<file path="config.mk">
export PLATFORM = ihp-sg13g2
export DESIGN_NAME = imem_loader_flat
export DESIGN_NICKNAME = d
export VERILOG_FILES = /design/src/rtl/imem_loader_if.sv /design/src/rtl/imem_loader.sv /design/src/flat_wrapper.sv
export SDC_FILE = /design/constraint.sdc
export NUM_CORES = 1
export LEC_CHECK = 0
export ABC_AREA = 1
export BUFFER_PORTS_ARGS = -buffer_cell sg13g2_buf_2
export CORE_UTILIZATION = 58
export DETAILED_ROUTE_END_ITERATION = 10
export PLACE_DENSITY = 0.81
export SETUP_SLACK_MARGIN = 0.1
export SLEW_MARGIN = 20
export SYNTH_ARGS = -nofsm -noshare
export SYNTH_HDL_FRONTEND = slang
export SYNTH_SLANG_ARGS = --single-unit
</file>
<file path="constraint.sdc">
create_clock -name clk -period 4.16 [get_ports clk]
set_input_delay 0.832 -clock clk [delete_from_list [all_inputs] [get_ports clk]]
set_output_delay 0.832 -clock clk [all_outputs]
set_load 0.03 [all_outputs]
</file>
<file path="src/rtl/imem_loader_if.sv">
// ============================================================================
// imem_loader_if : byte-stream input and instruction-memory write bus
// Revision: 1.0
// ============================================================================
`default_nettype none

interface imem_loader_if #(
  parameter int ADDR_W = 10
);
  logic              in_valid;
  logic [7:0]        in_data;
  logic              in_ready;
  logic              im_we;
  logic [ADDR_W-1:0] im_addr;
  logic [31:0]       im_wdata;
  logic              cpu_reset;
  logic              done;
  logic              err;

  modport master (
    input  in_valid,
    input  in_data,
    output in_ready,
    output im_we,
    output im_addr,
    output im_wdata,
    output cpu_reset,
    output done,
    output err
  );

  modport slave (
    output in_valid,
    output in_data,
    input  in_ready,
    input  im_we,
    input  im_addr,
    input  im_wdata,
    input  cpu_reset,
    input  done,
    input  err
  );
endinterface

`default_nettype wire

</file>
<file path="src/rtl/imem_loader.sv">
// ============================================================================
// imem_loader : parses a length-prefixed byte stream into instruction words
// Revision: 1.0
// ============================================================================
`default_nettype none

module imem_loader #(
  parameter int ADDR_W       = 10,
  parameter int IDLE_TIMEOUT = 65535
) (
  input  wire logic     clk,
  input  wire logic     reset,
  imem_loader_if.master bus
);

  // The length header is 16 bits, so ADDR_W is expected to be at most 16.
  localparam int              IDLE_W     = (IDLE_TIMEOUT < 1) ? 1 : $clog2(IDLE_TIMEOUT + 1);
  localparam logic [IDLE_W-1:0] IDLE_LIMIT = IDLE_W'(IDLE_TIMEOUT);
  localparam logic [16:0]     MAX_N      = 17'(64'd1 << ADDR_W);

  typedef enum logic [2:0] {
    LEN_HI = 3'd0,
    LEN_LO = 3'd1,
    DATA   = 3'd2,
    DONE   = 3'd3,
    ERROR  = 3'd4
  } state_t;

  state_t            state_q, state_d;
  logic [15:0]       n_q, n_d;
  logic [16:0]       k_q, k_d;
  logic [1:0]        b_q, b_d;
  logic [23:0]       asm_q, asm_d;
  logic [IDLE_W-1:0] idle_q, idle_d;
  logic              we_q, we_d;
  logic [ADDR_W-1:0] addr_q, addr_d;
  logic [31:0]       wdata_q, wdata_d;

  logic              ready;
  logic              accept;
  logic [15:0]       n_full;

  assign ready  = !reset && ((state_q == LEN_HI) || (state_q == LEN_LO) || (state_q == DATA));
  assign accept = ready && bus.in_valid;
  assign n_full = {n_q[15:8], bus.in_data};

  always_comb begin
    state_d = state_q;
    n_d     = n_q;
    k_d     = k_q;
    b_d     = b_q;
    asm_d   = asm_q;
    idle_d  = idle_q;
    we_d    = 1'b0;
    addr_d  = addr_q;
    wdata_d = wdata_q;

    case (state_q)
      LEN_HI: begin
        idle_d = '0;
        if (accept) begin
          n_d     = {bus.in_data, n_q[7:0]};
          state_d = LEN_LO;
        end
      end

      LEN_LO: begin
        if (idle_q == IDLE_LIMIT) begin
          state_d = ERROR;
        end else if (accept) begin
          n_d    = n_full;
          idle_d = '0;
          k_d    = '0;
          b_d    = '0;
          if (n_full == 16'd0) begin
            state_d = DONE;
          end else if ({1'b0, n_full} > MAX_N) begin
            state_d = ERROR;
          end else begin
            state_d = DATA;
          end
        end else begin
          idle_d = idle_q + IDLE_W'(1);
        end
      end

      DATA: begin
        // k reaches N on the edge that launches the final write, so this
        // fires in the im_we cycle and done rises right after the pulse.
        if (k_q == {1'b0, n_q}) begin
          state_d = DONE;
        end else if (idle_q == IDLE_LIMIT) begin
          state_d = ERROR;
        end else if (accept) begin
          idle_d = '0;
          asm_d  = {asm_q[15:0], bus.in_data};
          b_d    = b_q + 2'd1;
          if (b_q == 2'd3) begin
            we_d    = 1'b1;
            addr_d  = k_q[ADDR_W-1:0];
            wdata_d = {asm_q, bus.in_data};
            k_d     = k_q + 17'd1;
          end
        end else begin
          idle_d = idle_q + IDLE_W'(1);
        end
      end

      DONE, ERROR: begin
        idle_d = '0;
      end

      default: begin
        state_d = ERROR;
      end
    endcase
  end

  always_ff @(posedge clk or posedge reset) begin
    if (reset) begin
      state_q <= LEN_HI;
      n_q     <= '0;
      k_q     <= '0;
      b_q     <= '0;
      asm_q   <= '0;
      idle_q  <= '0;
      we_q    <= 1'b0;
      addr_q  <= '0;
      wdata_q <= '0;
    end else begin
      state_q <= state_d;
      n_q     <= n_d;
      k_q     <= k_d;
      b_q     <= b_d;
      asm_q   <= asm_d;
      idle_q  <= idle_d;
      we_q    <= we_d;
      addr_q  <= addr_d;
      wdata_q <= wdata_d;
    end
  end

  assign bus.in_ready  = ready;
  assign bus.im_we     = we_q;
  assign bus.im_addr   = addr_q;
  assign bus.im_wdata  = wdata_q;
  assign bus.done      = (state_q == DONE);
  assign bus.err       = (state_q == ERROR);
  assign bus.cpu_reset = (state_q != DONE);

endmodule

`default_nettype wire

</file>
<file path="src/flat_wrapper.sv">
// flat-port wrapper written by rule: the top's interface ports become plain ports
module imem_loader_flat 
#(
  parameter int ADDR_W       = 10,
  parameter int IDLE_TIMEOUT = 65535
)
  (clk, reset, bus_in_valid, bus_in_data, bus_in_ready, bus_im_we, bus_im_addr, bus_im_wdata, bus_cpu_reset, bus_done, bus_err);
  imem_loader_if #(.ADDR_W(ADDR_W)) bus_i ();
  input  wire logic clk;
  input  wire logic reset;
  input wire logic [$bits(bus_i.in_valid)-1:0] bus_in_valid;
  input wire logic [$bits(bus_i.in_data)-1:0] bus_in_data;
  output wire logic [$bits(bus_i.in_ready)-1:0] bus_in_ready;
  output wire logic [$bits(bus_i.im_we)-1:0] bus_im_we;
  output wire logic [$bits(bus_i.im_addr)-1:0] bus_im_addr;
  output wire logic [$bits(bus_i.im_wdata)-1:0] bus_im_wdata;
  output wire logic [$bits(bus_i.cpu_reset)-1:0] bus_cpu_reset;
  output wire logic [$bits(bus_i.done)-1:0] bus_done;
  output wire logic [$bits(bus_i.err)-1:0] bus_err;
  assign bus_i.in_valid = bus_in_valid;
  assign bus_i.in_data = bus_in_data;
  assign bus_in_ready = bus_i.in_ready;
  assign bus_im_we = bus_i.im_we;
  assign bus_im_addr = bus_i.im_addr;
  assign bus_im_wdata = bus_i.im_wdata;
  assign bus_cpu_reset = bus_i.cpu_reset;
  assign bus_done = bus_i.done;
  assign bus_err = bus_i.err;
  imem_loader #(.ADDR_W(ADDR_W), .IDLE_TIMEOUT(IDLE_TIMEOUT)) u_core (.clk(clk), .reset(reset), .bus(bus_i));
endmodule
</file>
# After elaboration in Yosys (flattened, before gate mapping)
# Index checks and enable logic that the tools add are counted.
dict set report totals {
  ramBits 0
  rom_bits 0
  latch_bits 0
  n_memories 0
  output_inout_bits 47
  input_bits 11
  word_cells 89
  reg_bits 121
}
dict set report op_classes {
  n_lt_le_gt_ge 1
  add_sub_neg 3
  n_mul 0
  bitwise 5
  div_mod_pow 0
  shift 0
  n_mux 34
  reduce_logical 19
  eq_ne 17
}
# op n
set op_table {}
lappend op_table {{2-to-1 mux 17 bit} 6}
lappend op_table {{2-to-1 mux 16 bit} 5}
lappend op_table {{case mux 16 bit (3 select lines)} 1}
lappend op_table {{case mux 17 bit (2 select lines)} 1}
lappend op_table {{case mux 16 bit (2 select lines)} 1}
lappend op_table {{2-to-1 mux 3 bit} 7}
lappend op_table {{adder 17 x 1 -> 17 bit (second input constant)} 1}
lappend op_table {{equality test 17 x 16 -> 1 bit} 1}
lappend op_table {{adder 16 x 1 -> 16 bit (second input constant)} 1}
lappend op_table {{equality test 16 bit (second input constant)} 1}
lappend op_table {{> comparator 16 x 11 -> 1 bit (second input constant)} 1}
lappend op_table {{logical NOT 16 bit} 1}
lappend op_table {{case mux 3 bit (4 select lines)} 1}
lappend op_table {{AND reduction 4 bit} 3}
lappend op_table {{2-to-1 mux 2 bit} 5}
lappend op_table {{2-to-1 mux 8 bit} 1}
lappend op_table {{inequality test 2 bit (second input constant)} 4}
lappend op_table {{AND reduction 7 bit} 1}
lappend op_table {{equality test 3 x 2 -> 1 bit (second input constant)} 2}
lappend op_table {{inequality test 2 x 1 -> 1 bit (second input constant)} 3}
lappend op_table {{inequality test 3 x 2 -> 1 bit (second input constant)} 2}
lappend op_table {{AND reduction 6 bit} 1}
lappend op_table {{2-to-1 mux 1 bit} 5}
lappend op_table {{NOT 1 bit} 5}
lappend op_table {{17 further kinds} 19}

# Depth between registers and ports, before layout
# Gate-level depths: netlist (run 1).
dict set report depth {
  ltp_word 9
  ltp_mapped 16
  mapped_depth_nobuf 15
}

# Least setup slack after synthesis (run 1)
# No wires, ideal clock.
dict set report synth_path {
  kind {input port to flip-flop}
  from {in reset}
  to {reg u_core.k_q[7]}
  t_arrival_ps 3744
  setup_time_ps 117
  path_stages 12
  n_path_buf 3
  setup_slack_ps 299
  required_ps 4043
  cell_sequence {inv_1 -> nand2_1 -> inv_1 -> nand2_1 -> inv_1 -> nand3_1 -> buf_4 -> nor2_2 -> buf_8 -> buf_8 -> nand3_1 -> nand2_1}
}
dict set report synth_via {
  elab_chain_cells 5
  elab_cells_between_ends 6
  cone_classes {eq/ne: 2; reduce/logical: 4}
}
# element line
set synth_rtl {}
lappend synth_rtl {{from (decl)} flat_wrapper.sv:10} ;# input wire logic reset;
lappend synth_rtl {{logical NOT 1 bit (no source line) (*)} --}
lappend synth_rtl {{logical AND 1 bit (*)} imem_loader.sv:43} ;# assign ready = !reset && ((state_q == LEN_HI) || (state_q == LEN_LO) || (state_q == DATA));
lappend synth_rtl {{named net bus_in_ready} flat_wrapper.sv:13} ;# output wire logic [$bits(bus_i.in_ready)-1:0] bus_in_ready;
lappend synth_rtl {{logical AND 1 bit (*)} imem_loader.sv:44} ;# assign accept = ready && bus.in_valid;
lappend synth_rtl {{inequality test 2 x 1 -> 1 bit (no source line)} --}
lappend synth_rtl {{AND reduction 7 bit (no source line) (*)} --}
lappend synth_rtl {{to (signal assigned)} imem_loader.sv:133} ;# k_q <= k_d;
lappend synth_rtl {{to (decl)} imem_loader.sv:31} ;# logic [16:0] k_q, k_d;
# The timed path passes the listed nets; every way through them passes the cells marked *.
# A chain may end at the register's enable or synchronous reset.

# Final worst setup path (run 1)
dict set report layout_path {
  from {reg u_core.idle_q[0]}
  to {reg u_core.asm_q[6]}
}
dict set report layout_via {
  elab_chain_cells 3
}
# element line
set layout_rtl {}
lappend layout_rtl {{from (decl)} imem_loader.sv:34} ;# logic [IDLE_W-1:0] idle_q, idle_d;
lappend layout_rtl {{from (signal assigned)} imem_loader.sv:136} ;# idle_q <= idle_d;
lappend layout_rtl {{equality test 16 bit} imem_loader.sv:92} ;# end else if (idle_q == IDLE_LIMIT) begin
lappend layout_rtl {{NOT 1 bit (no source line)} --}
lappend layout_rtl {{AND reduction 4 bit (no source line)} --}
lappend layout_rtl {{to (signal assigned)} imem_loader.sv:135} ;# asm_q <= asm_d;
lappend layout_rtl {{to (decl)} imem_loader.sv:33} ;# logic [23:0] asm_q, asm_d;
# No other way between the ends.

==> results.toml, run 1 <==
[floorplan]
io_pins = 58
die_h_um = 169
num_tap_cells = 0
dieArea_um2 = 28500
fp-row-count = 35
die_width_um = 169
start_util = 0.587
core_area_um2 = 17700

[worst_setup_path]
crit_arrival_ps = 2870
endpoint = "u_core.asm_q[6]"
reg2reg_to = "u_core.asm_q[6]"
critical_path.startpoint_type = "flip-flop"
cp-end-kind = "flip-flop"
timing.rr.start = "u_core.idle_q[0]"
critPathMaxFanout = 8
critPathKind = "flip-flop to flip-flop"
reg2reg_slack_ps = 1580
rr_worst_depth = 14
cp.required_ps = 4450
startpoint = "u_core.idle_q[0]"

[synthesis]
synth_seq_cells = 121
syn_area_um2 = 10400
synth_nets = 653
yosysSeqAreaShare = 0.572
syn_inst = 642
ys_warn_count = 1
avgSynthCellArea_um2 = 16.2
synthDistinctLibCells = 30

[global_routing]
overflow = 0
antenna_found_initial = 0
grt_first_pass_wirelength_um = 29900
grt_max_degree = 17
grt_pass1_vias = 4773
grt_usage = 0.0897

[clock_tree]
path_clk_slew_ps = 40
cts.path.max_buffers = 3
numCtsBuffers = 49
cts.sinks = 121
htree_levels = 5
clk_latency_ps = 430
cts_tree = "done"
post_cts_resized = 0
cts-root-buf = "buf_4"
ctsHoldBuffers = 0
post-cts-setup-buffers = 0

[power_and_ir_drop]
power.leakage_nw = 434
powerDensity_nw_per_um2 = 211
report.power.total_mw = 2.48
irDropWorstVdd_uv = 5330

[layout]
antenna_cells = 0
final_common_cell = "nand2_1"
area_growth_pct = 13.2
final_cell_mix = "126 x nand2_1, 121 x dfrbpq_1, 90 x inv_1, 80 x o21ai_1, 57 x buf_2"
drive_gt1_frac = 0.154
final_nets = 786

[sta]
timing.fmax_mhz = 388
rsz0062_at_grt = "no"
hold_viol_final = 0
tightest_slew_ps = 363
drv_fanout = 1
finalCriticalPeriod_ps = 2580
setup_viol = 0
tns_ps = 0
fin_worst_hold_slack_ps = 285
drv_slew = 0
finClkSkew_ps = 12.8
slew-limit-headroom = 0.855
fin_crit_sh = 0.620
fin_ws_ps = 1580

[route]
vias = 4802
ant_nets = 0
firstDrtPassIters = 4
drt-wirelength-per-cell_um = 23.5
drtIter0Drc = 274
wl_um = 18300
drcViolationCount = 0
vias_per_cell = 6.16

[place]
io_buffers = 57
gp_congestion = 0.532
place_hpwl_um = 13600
dpl_worst_slack_ps = 1380

[job]
cap_violations = 0

[status]
violations = "max-fanout violations"
outcome = "finished with violations"

[worst_hold_path]
hp-class = "flip-flop to flip-flop"
[worst min-delay path by stage]
stage / from / end / depth (start not counted)
2_1_floorplan: u_core.asm_q[23] / u_core.bus.im_wdata[31] / 2
3_3_place_gp: u_core.idle_q[2] / u_core.idle_q[2] / 2
3_5_place_dp: u_core.asm_q[19] / u_core.bus.im_wdata[27] / 2
4_1_cts: u_core.asm_q[19] / u_core.bus.im_wdata[27] / 2
5_1_grt: u_core.asm_q[18] / u_core.bus.im_wdata[26] / 2
6_report: u_core.asm_q[19] / u_core.bus.im_wdata[27] / 2
[cells by family after synthesis]
| logic type | count (synthesis) | share of synthesized area |
|---|---|---|
| AND/OR/NAND/NOR | 269 | 0.213 |
| AO/OA/AOI/OAI | 130 | 0.117 |
| flip-flops | 121 | 0.572 |
| buffers and inverters | 114 | 0.0866 |
| XOR/XNOR | 7 | 0.00980 |
| multiplexers | 1 | 0.00175 |
[synthesized netlist by cell type]
cell type  count  area (um^2)
nand2_1      126          914
dfrbpq_1     121         5930
inv_1         83          452
o21ai_1       80          726
nor2_1        50          363
a21oi_1       39          354
nand3_1       35          318
nand2b_1      14          127
buf_2         11         99.8
buf_8         11          259
nor3_1         8         72.6
nand3b_1       7         88.9
a22oi_1        6         65.1
nor2_2         6         65.3
buf_1          5         36.3
nand4_1        5         54.4
xnor2_1        5         72.6
nor3_2         4         65.3
a221oi_1       3         43.5
and2_1         3         27.2
buf_4          3         43.5
nand2_2        3         32.7
nor4_1         3         32.7
a21o_1         2         25.4
nor2b_1        2         18.1
or2_1          2         18.1
xor2_1         2         29.0
inv_2          1         7.26
mux2_1         1         18.1
or3_1          1         12.7
[metrics by stage]
stage | instance area [um^2] | instances | utilization
after floorplan | 10400 | 642 | -
after global placement | 10800 | 724 | 0.614
after detailed placement | 10800 | 724 | 0.614
after CTS | 11700 | 780 | 0.665
after global routing | 11700 | 780 | 0.665
final | 11700 | 780 | 0.665
[critical path: stages, from the launching register on]
cell and delay (ps):
dfrbpq_1 210, nand2_2 90, nor3_2 160, nand4_1 280
nor3_2 140, nand4_1 230, nor3_2 170, nand3_1 170
nand3_1 160, buf_1 160, buf_1 170, buf_1 190
buf_1 200, nand2_1 80, o21ai_1 50
[where the power goes]
group          switching (mW)  total, mW  internal [mW]
clock                   0.348      0.923          0.575
combinational          0.0212     0.0269        0.00564
sequential                  0       1.53           1.53
[state kept, by name, indices dropped and copies added, names as in the netlist]
signal	cells
u_core.asm_q	24
u_core.b_q	2
u_core.bus.im_addr	10
u_core.bus.im_wdata	32
u_core.bus.im_we	1
u_core.idle_q	16
u_core.k_q	17
u_core.n_q	16
u_core.state_q	3
[area by class of cell]
cell class | instances | area [um^2]
clock buffers | 49 | 856
inverters | 84 | 459
flip-flops and latches | 121 | 5930
multi-input cells | 407 | 3540
repair buffers | 112 | 916
clock inverters | 7 | 38.1
fillers | 862 | 5910
[routing by layer]
| layer | vias to the layer above | GRT usage | routed length (um) |
|---|---|---|---|
| Metal1 | 2446 | - | - |
| Metal2 | 2222 | 0.235 | 9860 |
| Metal3 | 134 | 0.135 | 7830 |
| Metal4 | 0 | 0 | 654 |
| Metal5 | - | 0 | 0 |
No activity file was read; power rests on OpenSTA's default activity.
==> run 2: changes to the inputs <==
CORE_UTILIZATION = 53   (was 58)
PLACE_DENSITY = 0.78   (was 0.81)
clock period = 2.2 ns   (was 4.16 ns; I/O delays follow)
==> results.toml, run 2 (same netlist as run 1, synthesis figures left out) <==
[status]
outcome = "finished with violations"
violations = "max-fanout violations"

[route]
drcViolationCount = 0
drtIter0Drc = 234
vias = 4945
wl_um = 19600
vias_per_cell = 6.19
ant_nets = 0
firstDrtPassIters = 4
drt-wirelength-per-cell_um = 24.6

[layout]
final_common_cell = "nand2_1"
largest_register_ffs = 32
antenna_cells = 0
final_nets = 805
final_cell_mix = "125 x nand2_1, 121 x dfrbpq_1, 89 x inv_1, 80 x o21ai_1, 66 x buf_2"
drive_gt1_frac = 0.169
area_growth_pct = 21.4
fillers = 902

[sta]
setup_viol = 0
fin_crit_sh = 0.884
drv_fanout = 1
drv_slew = 0
tightest_slew_ps = 311
timing.fmax_mhz = 514
fin_ws_ps = 254
finClkSkew_ps = 6.62
finalCriticalPeriod_ps = 1950
hold_viol_final = 0
slew-limit-headroom = 0.876
rsz0062_at_grt = "yes"
tns_ps = 0

[floorplan]
io_pins = 58
start_util = 0.547
dieArea_um2 = 30600
fp-row-count = 36
core_area_um2 = 18900
die_width_um = 175
num_tap_cells = 0
die_h_um = 175

[clock_tree]
numCtsBuffers = 49
clk_latency_ps = 360
path_clk_slew_ps = 20
ctsHoldBuffers = 0
cts_tree = "done"
cts.sinks = 121
cts.path.max_buffers = 3
cts-root-buf = "buf_8"
htree_levels = 5

[place]
io_buffers = 57
gp_congestion = 0.512
dpl_worst_slack_ps = 147
place_hpwl_um = 13700

[global_routing]
grt_pass1_vias = 4897
grt_max_degree = 17
grt_usage = 0.0878
grt_first_pass_wirelength_um = 31400
antenna_found_initial = 0
overflow = 0

[worst_setup_path]
critPathMaxFanout = 8
max_stage_delay_ps = 210
crit_chain = "nand2_2 > nor3_2 > nand4_1 > nor3_2 > nand4_1 > nor3_2 > nand3_1 > nand3_1 > buf_2 > buf_2 > buf_2 > nand2_1 > o21ai_1"
crit_slowest_cell = "dfrbpq_1"
cp_top_family = "simple AND/OR/NAND/NOR gates"
cp-end-kind = "flip-flop"
crit_arrival_ps = 2170
critPathKind = "flip-flop to flip-flop"
cp.required_ps = 2430
critical_path.startpoint_type = "flip-flop"
path_buf_inv = 3

[worst_hold_path]
hp-class = "input port to flip-flop"

[job]
cap_violations = 0

[power_and_ir_drop]
irDropWorstVdd_uv = 6740
powerDensity_nw_per_um2 = 475
power.leakage_nw = 487
report.power.total_mw = 5.97
## run 2: what timing repair did
action                     in CTS  in global routing
pin swaps                       1                  4
gates resized for setup         0                  9
setup endpoints to repair       5                 68
setup buffers                   1                  7
## run 2: worst paths after layout
| kind | from | end | slack [ps] | cells past startpoint |
|---|---|---|---|---|
| max | u_core.idle_q[0] | u_core.asm_q[3] | 250 | 13 |
| min | bus_in_data[1] | u_core.n_q[9] | 260 | 3 |
| max reg2reg | u_core.idle_q[0] | u_core.asm_q[3] | 250 | 13 |
| min reg2reg | u_core.asm_q[20] | u_core.bus.im_wdata[28] | 280 | 2 |
| max in group asynchronous | reset | u_core.bus.im_addr[5] | 790 | 7 |
| min in group asynchronous | reset | u_core.bus.im_wdata[6] | 480 | 3 |
## run 2: per-layer routing
metal / global-route usage / wire (um)
Metal2: 0.232 / 10600
Metal3: 0.130 / 8290
Metal4: 0.000591 / 720
Metal5: 0 / 30
## run 2: area by class of cell
type / count / area (um^2) / area share
Clock buffer: 49 / 1500 / 0.119
Clock inverter: 7 / 38.1 / 0.00303
Inverter: 84 / 464 / 0.0369
Multi-Input combinational cell: 407 / 3570 / 0.283
Sequential cell: 121 / 5930 / 0.471
Timing Repair Buffer: 131 / 1090 / 0.0863
## run 2: metrics by stage
stage | instances | utilization | cell area (um^2) | hold WS (ps)
global route | 799 | 0.665 | 12600 | 241
finish | 799 | 0.665 | 12600 | 258
floorplan | 642 | - | 10400 | 267
global placement | 735 | 0.578 | 11000 | 279
CTS | 792 | 0.660 | 12500 | 240
detailed placement | 735 | 0.578 | 11000 | 284
## run 2: worst min-delay path, stage by stage
cell	delay, ps
buf_2	60
nand3_1	40
o21ai_1	40
## run 2: power breakdown
part | internal [mW] | switching [mW] | total, mW
clock | 2.16 | 0.856 | 3.02
combinational | 0.0111 | 0.0419 | 0.0531
sequential | 2.91 | 0 | 2.91
total | 5.08 | 0.898 | 5.97
==> run 3: changes to the inputs <==
SETUP_SLACK_MARGIN = 0.4   (was 0.1)
==> results.toml, run 3 (same netlist as run 1, synthesis figures left out) <==
[worst_setup_path]
crit_arrival_ps = 2090
cp-end-kind = "flip-flop"
critical_path.startpoint_type = "flip-flop"
critPathKind = "flip-flop to flip-flop"
cp.required_ps = 2440
timing.rr.start = "u_core.k_q[1]"
reg2reg_to = "u_core.k_q[15]"
rr_worst_depth = 14
critPathMaxFanout = 4
reg2reg_slack_ps = 350

[global_routing]
antenna_found_initial = 0
grt_max_degree = 17
grt_usage = 0.0864
grt_pass1_vias = 4883
grt_first_pass_wirelength_um = 30900
overflow = 0

[floorplan]
num_tap_cells = 0
fp-row-count = 36
dieArea_um2 = 30600
die_width_um = 175
io_pins = 58
core_area_um2 = 18900
die_h_um = 175
start_util = 0.547

[power_and_ir_drop]
power.leakage_nw = 464
irDropWorstVdd_uv = 10100
powerDensity_nw_per_um2 = 442

[sta]
fin_crit_sh = 0.842
tns_ps = 0
finClkSkew_ps = 11.2
hold_viol_final = 0
drv_slew = 0
timing.fmax_mhz = 540
slew-limit-headroom = 0.890
finalCriticalPeriod_ps = 1850
rsz0062_at_grt = "yes"
drv_fanout = 1
setup_viol = 0
tightest_slew_ps = 275

[worst_hold_path]
hold_end = "u_core.n_q[9]"
holdPathStages = 3
hp-class = "input port to flip-flop"
hp-start = "bus_in_data[1]"

[route]
drtIter0Drc = 322
firstDrtPassIters = 4
vias = 5121
wl_um = 21100
routedLengthmetal2_um = 11200
drt-wirelength-per-cell_um = 25.1
drcViolationCount = 0
ant_nets = 0
wl_metal4_um = 1170
dr_wl_metal3_um = 8700
vias_per_cell = 6.08

[layout]
final_common_cell = "dfrbpq_1"
final_cell_mix = "115 x dfrbpq_1, 108 x nand2_1, 85 x inv_1, 80 x o21ai_1, 77 x buf_1"
final_nets = 847
antenna_cells = 0
area_growth_pct = 30.8
largest_register_ffs = 32
drive_gt1_frac = 0.262
fin_util = 0.716

[clock_tree]
cts.path.max_buffers = 3
cts.sinks = 121
cts-root-buf = "buf_8"
clk_latency_ps = 360
htree_levels = 5
numCtsBuffers = 49
cts_tree = "done"
path_clk_slew_ps = 20

[job]
cap_violations = 0

[place]
io_buffers = 57
gp_congestion = 0.513
place_hpwl_um = 13900

[status]
outcome = "finished with violations"
violations = "max-fanout violations"
## run 3: changes by cell type in the layout (fill, tap and decap cells not counted), sizes merged
cell,previous run,this run
buf,180,223
## run 3: worst max path at each step
stage / start / to / cells after the start
2_1_floorplan: u_core.idle_q[1] / u_core.bus.im_wdata[17] / 15
3_3_place_gp: u_core.idle_q[1] / u_core.asm_q[22] / 12
3_5_place_dp: u_core.idle_q[0] / u_core.asm_q[22] / 12
6_report: u_core.k_q[1] / u_core.k_q[15] / 14
4_1_cts: u_core.idle_q[0] / u_core.idle_q[8] / 21
5_1_grt: u_core.idle_q[1] / u_core.n_q[3] / 14
## run 3: critical path, stage by stage, from the launching register on
cell and delay [ps]:
dfrbpq_2 200, nand3_1 170, nor2_2 130, nand2_2 100
nor2_2 70, nand3_1 150, nor2_2 120, nand2_2 80
nor2_2 110, nand2_2 110, nor4_2 170, buf_2 120
o21ai_1 50, nand3b_1 110, nand2_1 50
## run 3: routing by layer
layer   vias to the layer above  track usage  share of wire
Metal1                     2564            -              -
Metal2                     2374        0.224           0.53
Metal3                      181        0.130           0.41
Metal4                        2      0.00325          0.055
Metal5                        -            0       0.000047
## run 3: final cells by class
class,instances,area [um^2]
flip-flops and latches,121,5940
clock buffers,50,1510
inverters,84,483
repair buffers,173,1840
fillers,770,5380
multi-input cells,407,3750
clock inverters,7,38.1
## run 3: stage by stage
step | instances | setup slack [ps] | instance area [um^2] | power, mW | hold WS, ps
finish | 842 | 349 | 13600 | 5.99 | 264
global route | 842 | 208 | 13600 | 6.12 | 231
CTS | 809 | 412 | 12700 | 5.99 | 250
floorplan | 642 | 404 | 10400 | 2.95 | 267
global placement | 735 | 286 | 10900 | 2.98 | 278
detailed placement | 735 | 201 | 10900 | 2.98 | 282
## run 3: what timing repair did
item	CTS	global route
setup buffers	17	33
endpoints found under the setup margin	107	109
hold buffers	0	0
pin swaps	3	20
resized for setup	25	118
## run 3: report_power, final
group	switching, mW	internal, mW
Combinational	0.0430	0.0108
Sequential	0	2.91
Clock	0.864	2.16
Total	0.907	5.08
